===== src/rtl/shift_pkg.sv =====
// Shared types for the shift sequencer: shift-unit op codes and FSM states.
package shift_pkg;

  localparam int unsigned OP_W = 3;

  typedef enum logic [OP_W-1:0] {
    OP_CLR  = 3'd0,
    OP_LOAD = 3'd1,
    OP_LSR  = 3'd2,
    OP_LSL  = 3'd3,
    OP_ASR  = 3'd4,
    OP_SIN  = 3'd5,
    OP_ROR  = 3'd6,
    OP_ROL  = 3'd7
  } shop_e;

  typedef enum logic [1:0] {
    S_IDLE = 2'd0,
    S_LOAD = 2'd1,
    S_RUN  = 2'd2,
    S_DONE = 2'd3
  } seq_state_e;

  // Ops that only need the load pulse and never enter RUN.
  function automatic logic is_load_only(input shop_e op);
    return (op == OP_CLR) || (op == OP_LOAD);
  endfunction

endpackage


===== src/rtl/shift_sequencer_tick_gen.sv =====
// Free-running TICK_DIV divider with synchronous clear; tick_o is high on the
// last count of each period while enabled.
module tick_gen #(
  parameter int unsigned TICK_DIV = 1000
) (
  input  logic clk,
  input  logic rst,
  input  logic clr_i,
  input  logic en_i,
  output logic tick_o
);

  localparam int unsigned CW = (TICK_DIV > 1) ? $clog2(TICK_DIV) : 1;
  localparam logic [CW-1:0] TERM = CW'(TICK_DIV - 1);

  logic [CW-1:0] cnt_q;

  // Divider counter: cleared on reset or clear, wraps at TERM while enabled.
  always_ff @(posedge clk) begin
    if (rst || clr_i) begin
      cnt_q <= '0;
    end else if (en_i) begin
      cnt_q <= (cnt_q == TERM) ? '0 : cnt_q + CW'(1);
    end
  end

  assign tick_o = en_i && (cnt_q == TERM);

endmodule


===== src/rtl/shift_sequencer.sv =====
// Command-driven controller for the 8-bit shift unit: accepts one command,
// issues a load pulse, then paced shift pulses, then a done pulse.
// Build option SHIFT_SEQ_SINGLE_STEP_EN: adds the step port; RUN pulses are
// paced by step instead of the TICK_DIV divider.
module shift_sequencer
  import shift_pkg::*;
#(
  parameter int unsigned DATA_W   = 8,
  parameter int unsigned CNT_W    = 8,
  parameter int unsigned TICK_DIV = 1000
) (
  input  logic              clk,
  input  logic              rst,
  input  logic              cmd_valid,
  output logic              cmd_ready,
  input  logic [OP_W-1:0]   cmd_op,
  input  logic [DATA_W-1:0] cmd_data,
  input  logic [CNT_W-1:0]  cmd_count,
  input  logic              abort,
`ifdef SHIFT_SEQ_SINGLE_STEP_EN
  input  logic              step,
`endif
  output logic              sh_en,
  output logic [OP_W-1:0]   sh_ctrl,
  output logic [DATA_W-1:0] sh_din,
  output logic              busy,
  output logic              done,
  output logic [CNT_W-1:0]  steps_left
);

  seq_state_e        state_q, state_d;
  shop_e             op_q, op_d;
  logic [CNT_W-1:0]  count_q, count_d;
  logic              sh_en_q, sh_en_d;
  shop_e             sh_ctrl_q, sh_ctrl_d;
  logic [DATA_W-1:0] sh_din_q, sh_din_d;
  logic              busy_q, busy_d;
  logic              done_q, done_d;
  logic [CNT_W-1:0]  steps_q, steps_d;

  logic run_fire;   // shift pulse request while in RUN
  logic load_fire;  // first shift pulse decided already in LOAD (TICK_DIV==1)

`ifdef SHIFT_SEQ_SINGLE_STEP_EN
  assign run_fire  = step;
  assign load_fire = 1'b0;
`else
  logic tick;
  logic tick_en;

  // Divider runs from the LOAD cycle so the first shift lands TICK_DIV cycles
  // after the load pulse; the output registers add one cycle of latency, so
  // the tick is taken one cycle before the pulse becomes visible.
  assign tick_en = (state_q == S_LOAD) || (state_q == S_RUN);

  tick_gen #(
    .TICK_DIV(TICK_DIV)
  ) u_tick (
    .clk   (clk),
    .rst   (rst),
    .clr_i (!tick_en),
    .en_i  (tick_en),
    .tick_o(tick)
  );

  assign run_fire  = tick;
  assign load_fire = tick;
`endif

  assign cmd_ready = (state_q == S_IDLE) && !abort;

  // Next-state and registered-output decode for the sequencer FSM.
  always_comb begin
    state_d   = state_q;
    op_d      = op_q;
    count_d   = count_q;
    sh_en_d   = 1'b0;
    sh_ctrl_d = sh_ctrl_q;
    sh_din_d  = sh_din_q;
    done_d    = 1'b0;
    steps_d   = steps_q;

    unique case (state_q)
      S_IDLE: begin
        if (cmd_valid && cmd_ready) begin
          op_d      = shop_e'(cmd_op);
          count_d   = cmd_count;
          sh_din_d  = cmd_data;
          sh_en_d   = 1'b1;
          sh_ctrl_d = (shop_e'(cmd_op) == OP_CLR) ? OP_CLR : OP_LOAD;
          state_d   = S_LOAD;
        end
      end

      S_LOAD: begin
        if (abort) begin
          state_d = S_IDLE;
          steps_d = '0;
        end else if (is_load_only(op_q) || (count_q == '0)) begin
          state_d = S_DONE;
          done_d  = 1'b1;
        end else begin
          state_d = S_RUN;
          steps_d = count_q;
          if (load_fire) begin
            sh_en_d   = 1'b1;
            sh_ctrl_d = op_q;
            steps_d   = count_q - CNT_W'(1);
          end
        end
      end

      S_RUN: begin
        if (abort) begin
          state_d = S_IDLE;
          steps_d = '0;
        end else if (steps_q == '0) begin
          state_d = S_DONE;
          done_d  = 1'b1;
        end else if (run_fire) begin
          sh_en_d   = 1'b1;
          sh_ctrl_d = op_q;
          steps_d   = steps_q - CNT_W'(1);
        end
      end

      S_DONE: begin
        state_d = S_IDLE;
      end

      default: begin
        state_d = S_IDLE;
      end
    endcase

    busy_d = (state_d != S_IDLE);
  end

  // State and output registers with synchronous reset.
  always_ff @(posedge clk) begin
    if (rst) begin
      state_q   <= S_IDLE;
      op_q      <= OP_CLR;
      count_q   <= '0;
      sh_en_q   <= 1'b0;
      sh_ctrl_q <= OP_CLR;
      sh_din_q  <= '0;
      busy_q    <= 1'b0;
      done_q    <= 1'b0;
      steps_q   <= '0;
    end else begin
      state_q   <= state_d;
      op_q      <= op_d;
      count_q   <= count_d;
      sh_en_q   <= sh_en_d;
      sh_ctrl_q <= sh_ctrl_d;
      sh_din_q  <= sh_din_d;
      busy_q    <= busy_d;
      done_q    <= done_d;
      steps_q   <= steps_d;
    end
  end

  assign sh_en      = sh_en_q;
  assign sh_ctrl    = sh_ctrl_q;
  assign sh_din     = sh_din_q;
  assign busy       = busy_q;
  assign done       = done_q;
  assign steps_left = steps_q;

endmodule

===== config.mk =====
export PLATFORM = asap7
export DESIGN_NAME = shift_sequencer
export DESIGN_NICKNAME = d
export VERILOG_FILES = /design/src/rtl/shift_pkg.sv /design/src/rtl/shift_sequencer_tick_gen.sv /design/src/rtl/shift_sequencer.sv
export SDC_FILE = /design/constraint.sdc
export NUM_CORES = 1
export LEC_CHECK = 0
export BUFFER_PORTS_ARGS = -buffer_cell BUFx2_ASAP7_75t_R
export CAP_MARGIN = 30
export CORE_MARGIN = 1
export CORE_UTILIZATION = 50
export CORNER = TC
export DETAILED_ROUTE_END_ITERATION = 8
export PLACE_DENSITY = 0.79
export SYNTH_ARGS = -nofsm -noshare
export SYNTH_HDL_FRONTEND = slang
export SYNTH_HIERARCHICAL = 1
export SYNTH_MINIMUM_KEEP_SIZE = 0
export SYNTH_SLANG_ARGS = --single-unit

===== constraint.sdc =====
# times in ps, capacitances in fF
create_clock -name clk -period 507 [get_ports clk]
set_input_delay 0 -clock clk [delete_from_list [all_inputs] [get_ports clk]]
set_output_delay 0 -clock clk [all_outputs]
set_load 2 [all_outputs]

# Word-level counts from Yosys, hierarchy flattened
# Cells that the tools add are included.
[op_classes]
add_sub_neg = 3
n_eq_ne = 13
n_mux = 34
n_reduce_logical = 20
[ops]
columns = ["op", "count"]
rows = [
  ["$mux W8", 6],
  ["$mux W3", 6],
  ["$logic_not A8 Y1", 2],
  ["$pmux W8 S2", 1],
  ["$sub A8 B1 Y8 const B", 2],
  ["$mux W1", 12],
  ["$add A10 B1 Y10 const B", 1],
  ["$eq A10 B10 Y1 const B", 1],
  ["$mux W10", 1],
  ["$ne A3 B3 Y1 const B", 3],
  ["$pmux W3 S3", 1],
  ["$mux W2", 4],
  ["$ne A2 B2 Y1 const B", 4],
  ["$pmux W2 S4", 1],
  ["$logic_not A3 Y1", 2],
  ["$reduce_and A6 Y1", 1],
  ["$eq A2 B2 Y1 const B", 2],
  ["$logic_or A1 B1 Y1", 4],
  ["$reduce_and A4 Y1", 1],
  ["$reduce_bool A2 Y1", 2],
  ["$eq A3 B1 Y1 const B", 1],
  ["$logic_and A1 B1 Y1", 3],
  ["$pmux W1 S3", 1],
  ["$reduce_bool A3 Y1", 1],
  ["6 further kinds", 7],
]
[totals]
regBits = 45
in_bits = 23
word_cells = 80

# Longest topological paths before layout
# Gate-level depths: netlist (run 1).
[depth]
depth_word = 7
ltp_mapped = 11

# By module
# Netlist (run 1), hierarchy kept.
[by_module_without_submodules]
columns = ["module", "n_inst", "cells_each", "area_each_um2"]
rows = [
  ["shift_sequencer", 1, 217, 28.154],
  ["tick_gen", 1, 53, 7.159],
]

# Worst setup path before layout (run 1)
# No wires, ideal clock.
[synth_path]
kind = "register -> register"
startpoint = "reg state_q[0]"
endpoint = "reg steps_q[0] (netlist: steps_left[0])"
setup_ps = 19.8
t_arrival_ps = 390.0
required_ps = 487.2
slack_ps = 97.2
path_stages_with_launch = 11
synth_period_minus_slack_ps = 409.8
path_cell_list = "DFFHQNx1 > XOR2x2 > INVx1 > OR4x1 > OR2x2 > INVx1 > OA21x2 > NOR2x1 > AOI221x1 > AND5x1 > OA31x2"
[synth_via]
elab_chain_cells = 7
elab_cells_between_ends = 13
classes_between = "eq/ne (5); mux (4); reduce/logical (4)"
[synth_rtl]
columns = ["item", "line", "source"]
rows = [
  ["start: declaration", "shift_sequencer.sv:31", "seq_state_e state_q, state_d;"],
  ["start signal: assignment", "shift_sequencer.sv:152", "state_q <= state_d;"],
  ["$eq A2 B1 Y1 / $eq A2 B2 Y1 (equally long branches)", "shift_sequencer.sv:54", "assign tick_en = (state_q == S_LOAD) || (state_q == S_RUN);"],
  ["$logic_or A1 B1 Y1 *", "shift_sequencer.sv:54", ""],
  ["named net tick_en", "shift_sequencer.sv:49", "logic tick_en;"],
  ["$logic_and A1 B1 Y1 *", "shift_sequencer_tick_gen.sv:27", "assign tick_o = en_i && (cnt_q == TERM);"],
  ["named net load_fire", "shift_sequencer.sv:42", "logic load_fire;"],
  ["$mux W8", "shift_sequencer.sv:105", "if (load_fire) begin"],
  ["$mux W8", "shift_sequencer.sv:99", "end else if (is_load_only(op_q) || (count_q == '0)) begin"],
  ["$mux W8", "shift_sequencer.sv:96", "if (abort) begin"],
  ["$pmux W8 S2", "shift_sequencer.sv:83", "unique case (state_q)"],
  ["end signal: assignment", "shift_sequencer.sv:160", "steps_q <= steps_d;"],
  ["end: declaration", "shift_sequencer.sv:39", "logic [CNT_W-1:0] steps_q, steps_d;"],
]
# Mark *: on every way through the listed nets, which the timed path passes. The rest lies on a longest branch. The select of a mux whose other input is x is not followed.
# A chain may end at the register's enable or synchronous reset.

# Worst setup path after layout (run 1)
[layout_path]
startpoint = "reg state_q[1]"
endpoint = "reg steps_q[0] (netlist: steps_left[0])"
# The elaborated chain is that of the path after synthesis.

==> qor.txt, run 1 <==
WP data required = 552 ps
Layout area overhead = 28.4%
Power after layout = 0.226 mW
H-tree levels = 2
DRT iter0 DRCs = 28
Worst Tran Pin Value = 169 ps
FMAX = 2190 MHz
Total number of yosys warnings = 33
Total CTS buffers = 5
Post-Syn Instances = 270
Vias = 2966
M2 WL = 274 um
Slew Viols, Final = 0
Starting Density = 52.1%
FFs w/ async S/R, synth = 0%
PwrDens = 4990 nW/um^2
M4 wire length = 78 um
Max Root-Sink Buffers = 2
Fin util = 66.9%
Post-Route WL = 732 um
Top cells by count, synth = 45 x DFFHQNx1, 34 x INVx1, 27 x NAND2x1
Dominant cell type by area after synthesis = DFFHQNx1
Most frequent cell after synthesis = DFFHQNx1
First-pass GRT wire length = 1210 um
Setup crit start kind = flip-flop
Mean routed wirelength per cell = 1.66 um
Fin cells = 440
Clk slew on worst S/H paths = 48 ps
Number of max-cap violations = 0
Clk Latency, worst-skew pair = 59 ps
Slew Limit Headroom = 47.2%
Placer congestion estimate = 0.592
Drt drc = 0
DP Cell Count = 364
Area contributors post-synth = DFFHQNx1 37%, OA211x2 7.9%, NAND2x1 6.7%
Port Buffers = 45
# resized after CTS = 0
Largest net degree at the start of global routing = 41
Synth top area share = 37.2%
Mapped Avg Cell Area = 0.131 um^2
Postcts setup bufs = 0
HP Class = input port to flip-flop
Overflow after GRT = 0
VDD IR max = 1.31 mV
Core Area = 67.8 um^2
M3 wire length = 354 um
Via/cell ratio = 6.74
GRT Total Usage = 8.43%
ANT cells = 0
Most used cell, CP = INVx1
Unrepaired setup endpoints after global routing = no
Worst-path maximum fanout = 9
Share of layout cells above drive strength 1 = 51.8%
Pleak = 41.2 nW
Yosys reg bits = 45
Final instance area = 45.3 um^2
Most used DFF post-synth = DFFHQNx1
Die Footprint = 108 um^2
Die Wd = 10.4 um
CP Capture Type = flip-flop
Row count = 30
Critical path data arrival time = 502 ps
Net count, final = 402
Final Hold Violating Endpoints = 0
First-pass DRT Iterations = 3
Clock Skews = 7.40 ps
Post-DP HPWL = 461 um
Worst path max stage delay = 84 ps
Crit path time final = 457 ps
Vias in the first global route = 2685
Synth cell types = 36
DIE HEIGHT = 10.4 um
CP max-delay cell = DFFHQNx1
Seq/Total Area, Yosys = 37.2%
Cell area after synthesis = 35.3 um^2
Setup_tns = 0 ps
Status = completed
CTS tree = built
# setup viols final = 0
Sink Count = 45
Root buf cell = BUFx2
WS Path Type = flip-flop to flip-flop
CP cell instances = XOR2x2 -> INVx1 -> OR4x1 -> OR2x2 -> INVx1 -> OA21x2 -> NOR2x1 -> AOI221x1 -> AND5x1 -> OA31x2
Syn Nets = 293
Final ANT Viol Nets = 0
FILL cells = 323
Ports = 46
Area of placed instances = 39.4 um^2
Final Cycle Share = 90.2%
==> critical path: cells and delay by family, from the launching register on <==
kind            cells  cell delay, ps
buf+inv             2              55
xor+xnor            1              58
simple gates        4             136
flops               1              84
compound gates      3             107
==> state kept, by name, summed over array words and instances (netlist names) <==
name / count
op_q: 3
sh_ctrl: 3
done: 1
u_tick/cnt_q: 10
steps_left: 8
state_q: 2
busy: 1
sh_en: 1
sh_din: 8
count_q: 8
==> final cells by class <==
class	count	area, um^2	share of cell area [%]
repair buffers	115	8.41	18.6
clock inverters	2	0.394	0.868
inverters	36	1.62	3.57
clock buffers	6	0.569	1.25
multi-input cells	176	19.5	43.0
flip-flops and latches	45	13.1	28.9
well taps	60	1.75	3.86
==> cell families after synthesis <==
group | synth area share [%]
simple gates | 26.5
xor+xnor | 6.36
flops | 37.2
compound gates | 22.3
buf+inv | 7.68
==> what timing repair did <==
item | in CTS | in global routing
hold buffers | 68 | 0
setup endpoints to repair | 0 | 0
endpoints found under the hold margin | 31 | 0
==> worst paths after layout <==
kind                                      to  depth (start not counted)                    start  slack, ps
setup / recovery  steps_left[0]$_SDFFE_PP0P_                         10    state_q[1]$_SDFF_PP0_         50
hold reg to reg      sh_ctrl[2]$_SDFFE_PP0P_                          2  sh_ctrl[2]$_SDFFE_PP0P_         67
hold / removal       sh_ctrl[2]$_SDFFE_PP0P_                          5                      rst          7
setup reg to reg  steps_left[0]$_SDFFE_PP0P_                         10    state_q[1]$_SDFF_PP0_         50
==> layout by cell type, fill, tap and decap left out, types with 5 or more instances in the layout <==
cell type,count
OA211x2,24
AND2x2,8
XOR2x2,5
OR2x2,6
XNOR2x2,9
NOR2x1,7
AND3x1,20
OR4x1,7
NAND2x1,27
OA21x2,12
OAI21x1,5
AOI21x1,7
OR3x1,6
INVx1,34
DFFHQNx1,45
BUFx2,118
==> stage by stage <==
stage,hold slack (ps),worst slack [ps]
4_1_cts,4.60,52.8
3_5_place_dp,35.8,60.2
6_report,7.05,49.7
3_3_place_gp,35.6,66.5
5_1_grt,6.44,38.0
2_1_floorplan,19.4,97.2
==> per-layer routing <==
layer | global-route usage, % | vias up | share of wire (%)
M5 | 2.50 | 0 | 3.3
M1 | - | 1165 | -
M6 | 0 | 0 | 0
M7 | 0 | - | 0
M2 | 18.8 | 1576 | 37
M4 | 3.07 | 30 | 11
M3 | 16.7 | 195 | 48
==> power by group <==
part	internal [mW]	leakage, nW	total (mW)	switching (mW)
combinational	0.0281	30.4	0.0527	0.0246
sequential	0.110	9.99	0.115	0.00494
clock	0.0207	0.867	0.0583	0.0376
total	0.159	41.2	0.226	0.0671
No activity file was read; power rests on OpenSTA's default activity.
==> run 2: changes to the inputs <==
--- a/config.mk
+++ b/config.mk
@@ -5,6 +5,7 @@
 export SDC_FILE = /design/constraint.sdc
 export NUM_CORES = 1
 export LEC_CHECK = 0
+export ABC_AREA = 1
 export BUFFER_PORTS_ARGS = -buffer_cell BUFx2_ASAP7_75t_R
 export CAP_MARGIN = 30
 export CORE_MARGIN = 1
==> run 2 against run 1 <==
Against the previous run: synthesized cell count increased by 16%; sequential share of layout area decreased by 2.0 points; core utilization decreased by 2.5 points; routed wire length decreased by 2.5%; combinational power decreased by 2%; die area increased by 7.9%; non-clock buffer count decreased by 14; global-route usage decreased by 0.43 points; worst setup slack improved by 7.6 ps; critical path type unchanged; critical endpoint is now steps_left[4]$_SDFFE_PP0P_; highest routed layer unchanged.
==> qor.txt, run 2 <==
Slew Viols, Final = 0
Core Area = 75.6 um^2
Ports = 46
Setup crit start kind = flip-flop
Seq/Total Area, Yosys = 33.8%
Setup_tns = 0 ps
Power after layout = 0.273 mW
Largest net degree at the start of global routing = 41
Post-Route WL = 714 um
Worst Tran Pin Value = 178 ps
Row count = 32
M3 wire length = 337 um
Post-place setup slack = 61.6 ps
Die Footprint = 117 um^2
Worst setup path end = steps_left[4]$_SDFFE_PP0P_
Unrepaired setup endpoints after global routing = no
Status = completed
Net count, final = 435
R2R Path Start = state_q[0]$_SDFF_PP0_
Total CTS buffers = 5
Overflow after GRT = 0
Yosys reg bits = 45
Pleak = 42.6 nW
Share of layout cells above drive strength 1 = 40.7%
Synth top area share = 33.8%
Most frequent cell after synthesis = NAND2x1
CP delay by family, top = simple AND/OR/NAND/NOR gates
Post-DP HPWL = 491 um
Leading cell types in the layout, fill and taps excluded = 106 x BUFx2, 53 x NAND2x1, 45 x DFFHQNx1
Clk Latency, worst-skew pair = 59 ps
Placer congestion estimate = 0.522
WP data required = 554 ps
Total number of yosys warnings = 33
DIE HEIGHT = 10.8 um
Most used cell, CP = INVx1
Top reg by flops = u_tick/cnt_q
Slew Limit Headroom = 44.5%
Post-Syn Instances = 314
First-pass GRT wire length = 1180 um
# resized after CTS = 0
CP max-delay cell = DFFHQNx1
Reg2Reg Capture Point = steps_left[4]$_SDFFE_PP0P_
Most common cell after layout, fill and taps aside = BUFx2
Worst path max stage delay = 78 ps
HP Class = input port to flip-flop
FMAX = 2220 MHz
Critical path depth in cells = 16
Vias = 2832
Synth cell types = 30
Clock Skews = 7.22 ps
Mean routed wirelength per cell = 1.50 um
# setup viols final = 0
DRT iter0 DRCs = 51
CTS tree = built
H-tree levels = 2
M2 WL = 284 um
Max Root-Sink Buffers = 2
Top cells by count, synth = 53 x NAND2x1, 45 x DFFHQNx1, 40 x INVx1
Postcts setup bufs = 0
CP bufs+invs = 5
DP Cell Count = 413
Fin cells = 477
M4 wire length = 62 um
PwrDens = 5600 nW/um^2
Root buf cell = BUFx2
Worst Slack Setup Final = 57.3 ps
CP cell instances = INVx1 -> NAND2x1 -> AND2x4 -> INVx1 -> INVx3 -> NOR2x2 -> NAND3x1 -> NOR2x1 -> INVx1 -> NOR2x2 -> NAND2x1 -> INVx1 -> AO21x1 -> AOI21x1 -> NAND2x1 -> AOI21x1
FFs w/ async S/R, synth = 0%
Layout area overhead = 25.5%
Most used DFF post-synth = DFFHQNx1
Top Metal Used = M5
First-pass DRT Iterations = 4
Syn Nets = 337
Setup crit start = state_q[0]$_SDFF_PP0_
Sink Count = 45
Crit path time final = 450 ps
GRT Total Usage = 8.00%
Reg2Reg Depth = 16
Starting Density = 51.3%
ANT cells = 0
Clk slew on worst S/H paths = 45 ps
Final ANT Viol Nets = 0
Port Buffers = 45
Die Wd = 10.8 um
Final Hold Violating Endpoints = 0
Register-to-register setup slack = 57 ps
Largest register FFs = 10
# hold bufs at CTS = 55
Area contributors post-synth = DFFHQNx1 34%, NAND2x1 12%, NOR2x1 8.1%
Drt drc = 0
Number of max-cap violations = 0
Dominant cell type by area after synthesis = DFFHQNx1
Vias in the first global route = 2681
CP Capture Type = flip-flop
Worst-path maximum fanout = 7
Critical path data arrival time = 497 ps
Mapped Avg Cell Area = 0.124 um^2
Via/cell ratio = 5.94
WS Path Type = flip-flop to flip-flop
Final Cycle Share = 88.7%
VDD IR max = 1.88 mV
Cell area after synthesis = 38.8 um^2
run 2: worst min path at each step:
stage / cells after the start / startpoint / end
6_report: 5 / rst / u_tick/cnt_q[4]$_SDFFE_PP0P_
5_1_grt: 4 / cmd_op[1] / op_q[1]$_SDFFE_PP0P_
4_1_cts: 4 / cmd_data[3] / sh_din[3]$_SDFFE_PP0P_
3_5_place_dp: 2 / cmd_data[3] / sh_din[3]$_SDFFE_PP0P_
3_3_place_gp: 2 / cmd_count[3] / count_q[3]$_SDFFE_PP0P_
2_1_floorplan: 2 / rst / state_q[0]$_SDFF_PP0_
run 2: final cells by class:
class	instances	area (um^2)
multi-input cells	213	22.5
inverters	46	2.13
well taps	64	1.87
clock buffers	8	1.68
flip-flops and latches	45	13.1
fillers	394	26.9
repair buffers	101	7.36
run 2: through the flow:
stage	utilization (%)	hold WS [ps]	instance area, um^2
2_1_floorplan	-	19.2	38.8
4_1_cts	64.3	0.0439	48.6
3_3_place_gp	56.8	35.6	42.9
6_report	64.4	1.40	48.7
5_1_grt	64.4	0.0548	48.7
3_5_place_dp	56.8	35.8	42.9
run 2: per-layer routing:
metal,up-vias,track usage [%]
M7,-,0
M6,0,0
M5,0,2.81
M4,37,3.07
M3,114,15.7
M2,1476,17.4
M1,1205,-
run 2: power breakdown:
part           leakage, nW  internal (mW)  total (mW)  switching [mW]
Clock                 2.49         0.0685       0.106          0.0373
Combinational         30.1         0.0247      0.0516          0.0269
Sequential            9.99          0.110       0.115         0.00485
Total                 42.6          0.204       0.273          0.0690
run 2: worst register-to-register path, delay by kind of cell (launching register included):
family	cells	stage delay [ps]
and+or+nand+nor	8	202
AOI/OAI and AO/OA	3	51
buffers and inverters	5	108
DFF	1	78
run 2: cell families after synthesis:
kind of cell              Yosys count  share of synthesized area (%)
and+or+nand+nor                   133                           34.7
AOI/OAI and AO/OA                  76                           21.6
buffers and inverters              56                           8.16
DFF                                45                           33.8
xor gates and xnor gates            4                           1.65
==> run 3: changes to the inputs <==
--- a/config.mk
+++ b/config.mk
@@ -12,7 +12,7 @@
 export CORE_UTILIZATION = 50
 export CORNER = TC
 export DETAILED_ROUTE_END_ITERATION = 8
-export PLACE_DENSITY = 0.79
+export PLACE_DENSITY_LB_ADDON = 0.3
 export SYNTH_ARGS = -nofsm -noshare
 export SYNTH_HDL_FRONTEND = slang
 export SYNTH_HIERARCHICAL = 1
==> run 3 against run 2 <==
Against the previous run: routed wire length shrank 4.9%; register-to-register slack lost 18 ps; final cell count is the same.
==> qor.txt, run 3 (synthesized netlist as in run 2, its figures left out) <==
Status = completed
First-pass DRT Iterations = 3
Clock share of power = 33.1%
Vias = 2784
Share of layout cells above drive strength 1 = 40.7%
VDD IR max = 1.94 mV
Most common cell after layout, fill and taps aside = BUFx2
Internal cell power = 0.181 mW
Number of max-cap violations = 0
Worst Slack Setup Final = 39.6 ps
CP Capture Type = flip-flop
Post-Route WL = 679 um
Setup_tns = 0 ps
Placer congestion estimate = 0.527
FMAX = 2140 MHz
Net count, final = 435
Overflow after GRT = 0
DRT iter0 DRCs = 33
Post-DP HPWL = 485 um
Unrepaired setup endpoints after global routing = no
Core Area = 75.6 um^2
FILL cells = 419
Pleak = 41.5 nW
Comb power frac = 20.5%
Layout area overhead = 24.2%
DIE HEIGHT = 10.8 um
First-pass GRT wire length = 1170 um
CTS tree = built
Starting Density = 51.3%
Switching pwr = 0.0671 mW
Port Buffers = 45
Largest register FFs = 10
# resized after CTS = 0
Clk slew on worst S/H paths = 45 ps
Area of placed instances = 42.9 um^2
Final ANT Viol Nets = 0
Sw Ratio = 27.1%
Ports = 46
Clock Skews = 5.63 ps
Hold path start = cmd_count[1]
Post-place setup slack = 61.6 ps
Final Cycle Share = 92.2%
Setup crit start = state_q[0]$_SDFF_PP0_
R2R Path Start = state_q[0]$_SDFF_PP0_
Postcts setup bufs = 0
Vias in the first global route = 2782
Root buf cell = BUFx2
Via/cell ratio = 5.84
Row count = 32
WP data required = 553 ps
Final instance area = 48.2 um^2
WS Path Type = flip-flop to flip-flop
Worst Tran Pin Value = 184 ps
Setup crit start kind = flip-flop
Top reg by flops = u_tick/cnt_q
Leading cell types in the layout, fill and taps excluded = 106 x BUFx2, 53 x NAND2x1, 45 x DFFHQNx1
H-tree levels = 2
Slew Limit Headroom = 42.6%
Slew Viols, Final = 0
GRT Total Usage = 7.67%
Largest net degree at the start of global routing = 41
HP Class = input port to flip-flop
Flop pwr share = 46.5%
ANT cells = 0
Drt drc = 0
Crit path time final = 467 ps
Final Hold Violating Endpoints = 0
PwrDens = 5140 nW/um^2
Max Root-Sink Buffers = 2
Sink Count = 45
Die Wd = 10.8 um
Worst-path maximum fanout = 7
Clk Latency, worst-skew pair = 57 ps
Mean routed wirelength per cell = 1.42 um
Critical path data arrival time = 513 ps
Die Footprint = 117 um^2
# setup viols final = 0
Total CTS buffers = 5
-- run 3: cell types whose count changed in the layout (fill, tap and decap cells not counted) --
| cell | previous run | this run |
|---|---|---|
| BUFx10 | 0 | 2 |
| BUFx24 | 3 | 1 |
-- run 3: area by class of cell --
class / count / area [um^2] / area share [%]
Sequential cell: 45 / 13.1 / 27.2
Tap cell: 64 / 1.87 / 3.87
Clock buffer: 8 / 1.21 / 2.51
Multi-Input combinational cell: 213 / 22.5 / 46.7
Timing Repair Buffer: 101 / 7.36 / 15.3
Inverter: 46 / 2.13 / 4.42
-- run 3: worst max-delay path: stages (launching register included) --
cell and delay [ps]:
DFFHQNx1 78, INVx1 17, NAND2x1 25, AND2x4 33
INVx1 26, INVx3 18, NOR2x2 17, NAND3x1 28
NOR2x1 30, INVx1 29, NOR2x2 27, NAND2x1 28
XOR2x2 29, NOR2x1 11, NOR2x1 15, NAND2x1 11
AOI21x1 12, BUFx2 21
-- run 3: power by group through the flow --
| stage | Clock [mW] | Combinational [mW] | Sequential, mW |
|---|---|---|---|
| global route | 0.0856 | 0.0532 | 0.116 |
| detailed placement | 0 | 0.0433 | 0.120 |
| CTS | 0.0824 | 0.0492 | 0.115 |
| finish | 0.0819 | 0.0507 | 0.115 |
| global placement | 0 | 0.0430 | 0.120 |
| floorplan | 0 | 0.0363 | 0.120 |
-- run 3: worst paths after layout --
| path | slack (ps) | endpoint | depth (start not counted) |
|---|---|---|---|
| setup / recovery | 40 | steps_left[3]$_SDFFE_PP0P_ | 17 |
| hold / removal | 2 | count_q[1]$_SDFFE_PP0P_ | 4 |
| setup reg to reg | 40 | steps_left[3]$_SDFFE_PP0P_ | 17 |
| hold reg to reg | 65 | sh_ctrl[1]$_SDFFE_PP0P_ | 2 |
-- run 3: what timing repair did --
item | CTS | global route
setup endpoints to repair | 0 | 0
endpoints found under the hold margin | 32 | 10
hold buffers | 46 | 10
-- run 3: per-stage QoR --
stage | power [mW] | util (%) | hold slack, ps | cells
floorplan | 0.156 | - | 19.2 | 314
global placement | 0.163 | 56.8 | 35.6 | 413
finish | 0.248 | 63.8 | 2.35 | 477
CTS | 0.247 | 62.8 | 0.0675 | 467
global route | 0.254 | 63.8 | 0.0221 | 477
detailed placement | 0.163 | 56.8 | 35.9 | 413
-- run 3: per-layer routing --
metal / wire, um / global-route usage (%) / up-vias
M2: 278 / 17.6 / 1442
M7: 0 / 0 / -
M1: - / - / 1205
M5: 15 / 2.00 / 0
M6: 0 / 0 / 0
M3: 315 / 14.8 / 118
M4: 69 / 2.99 / 19
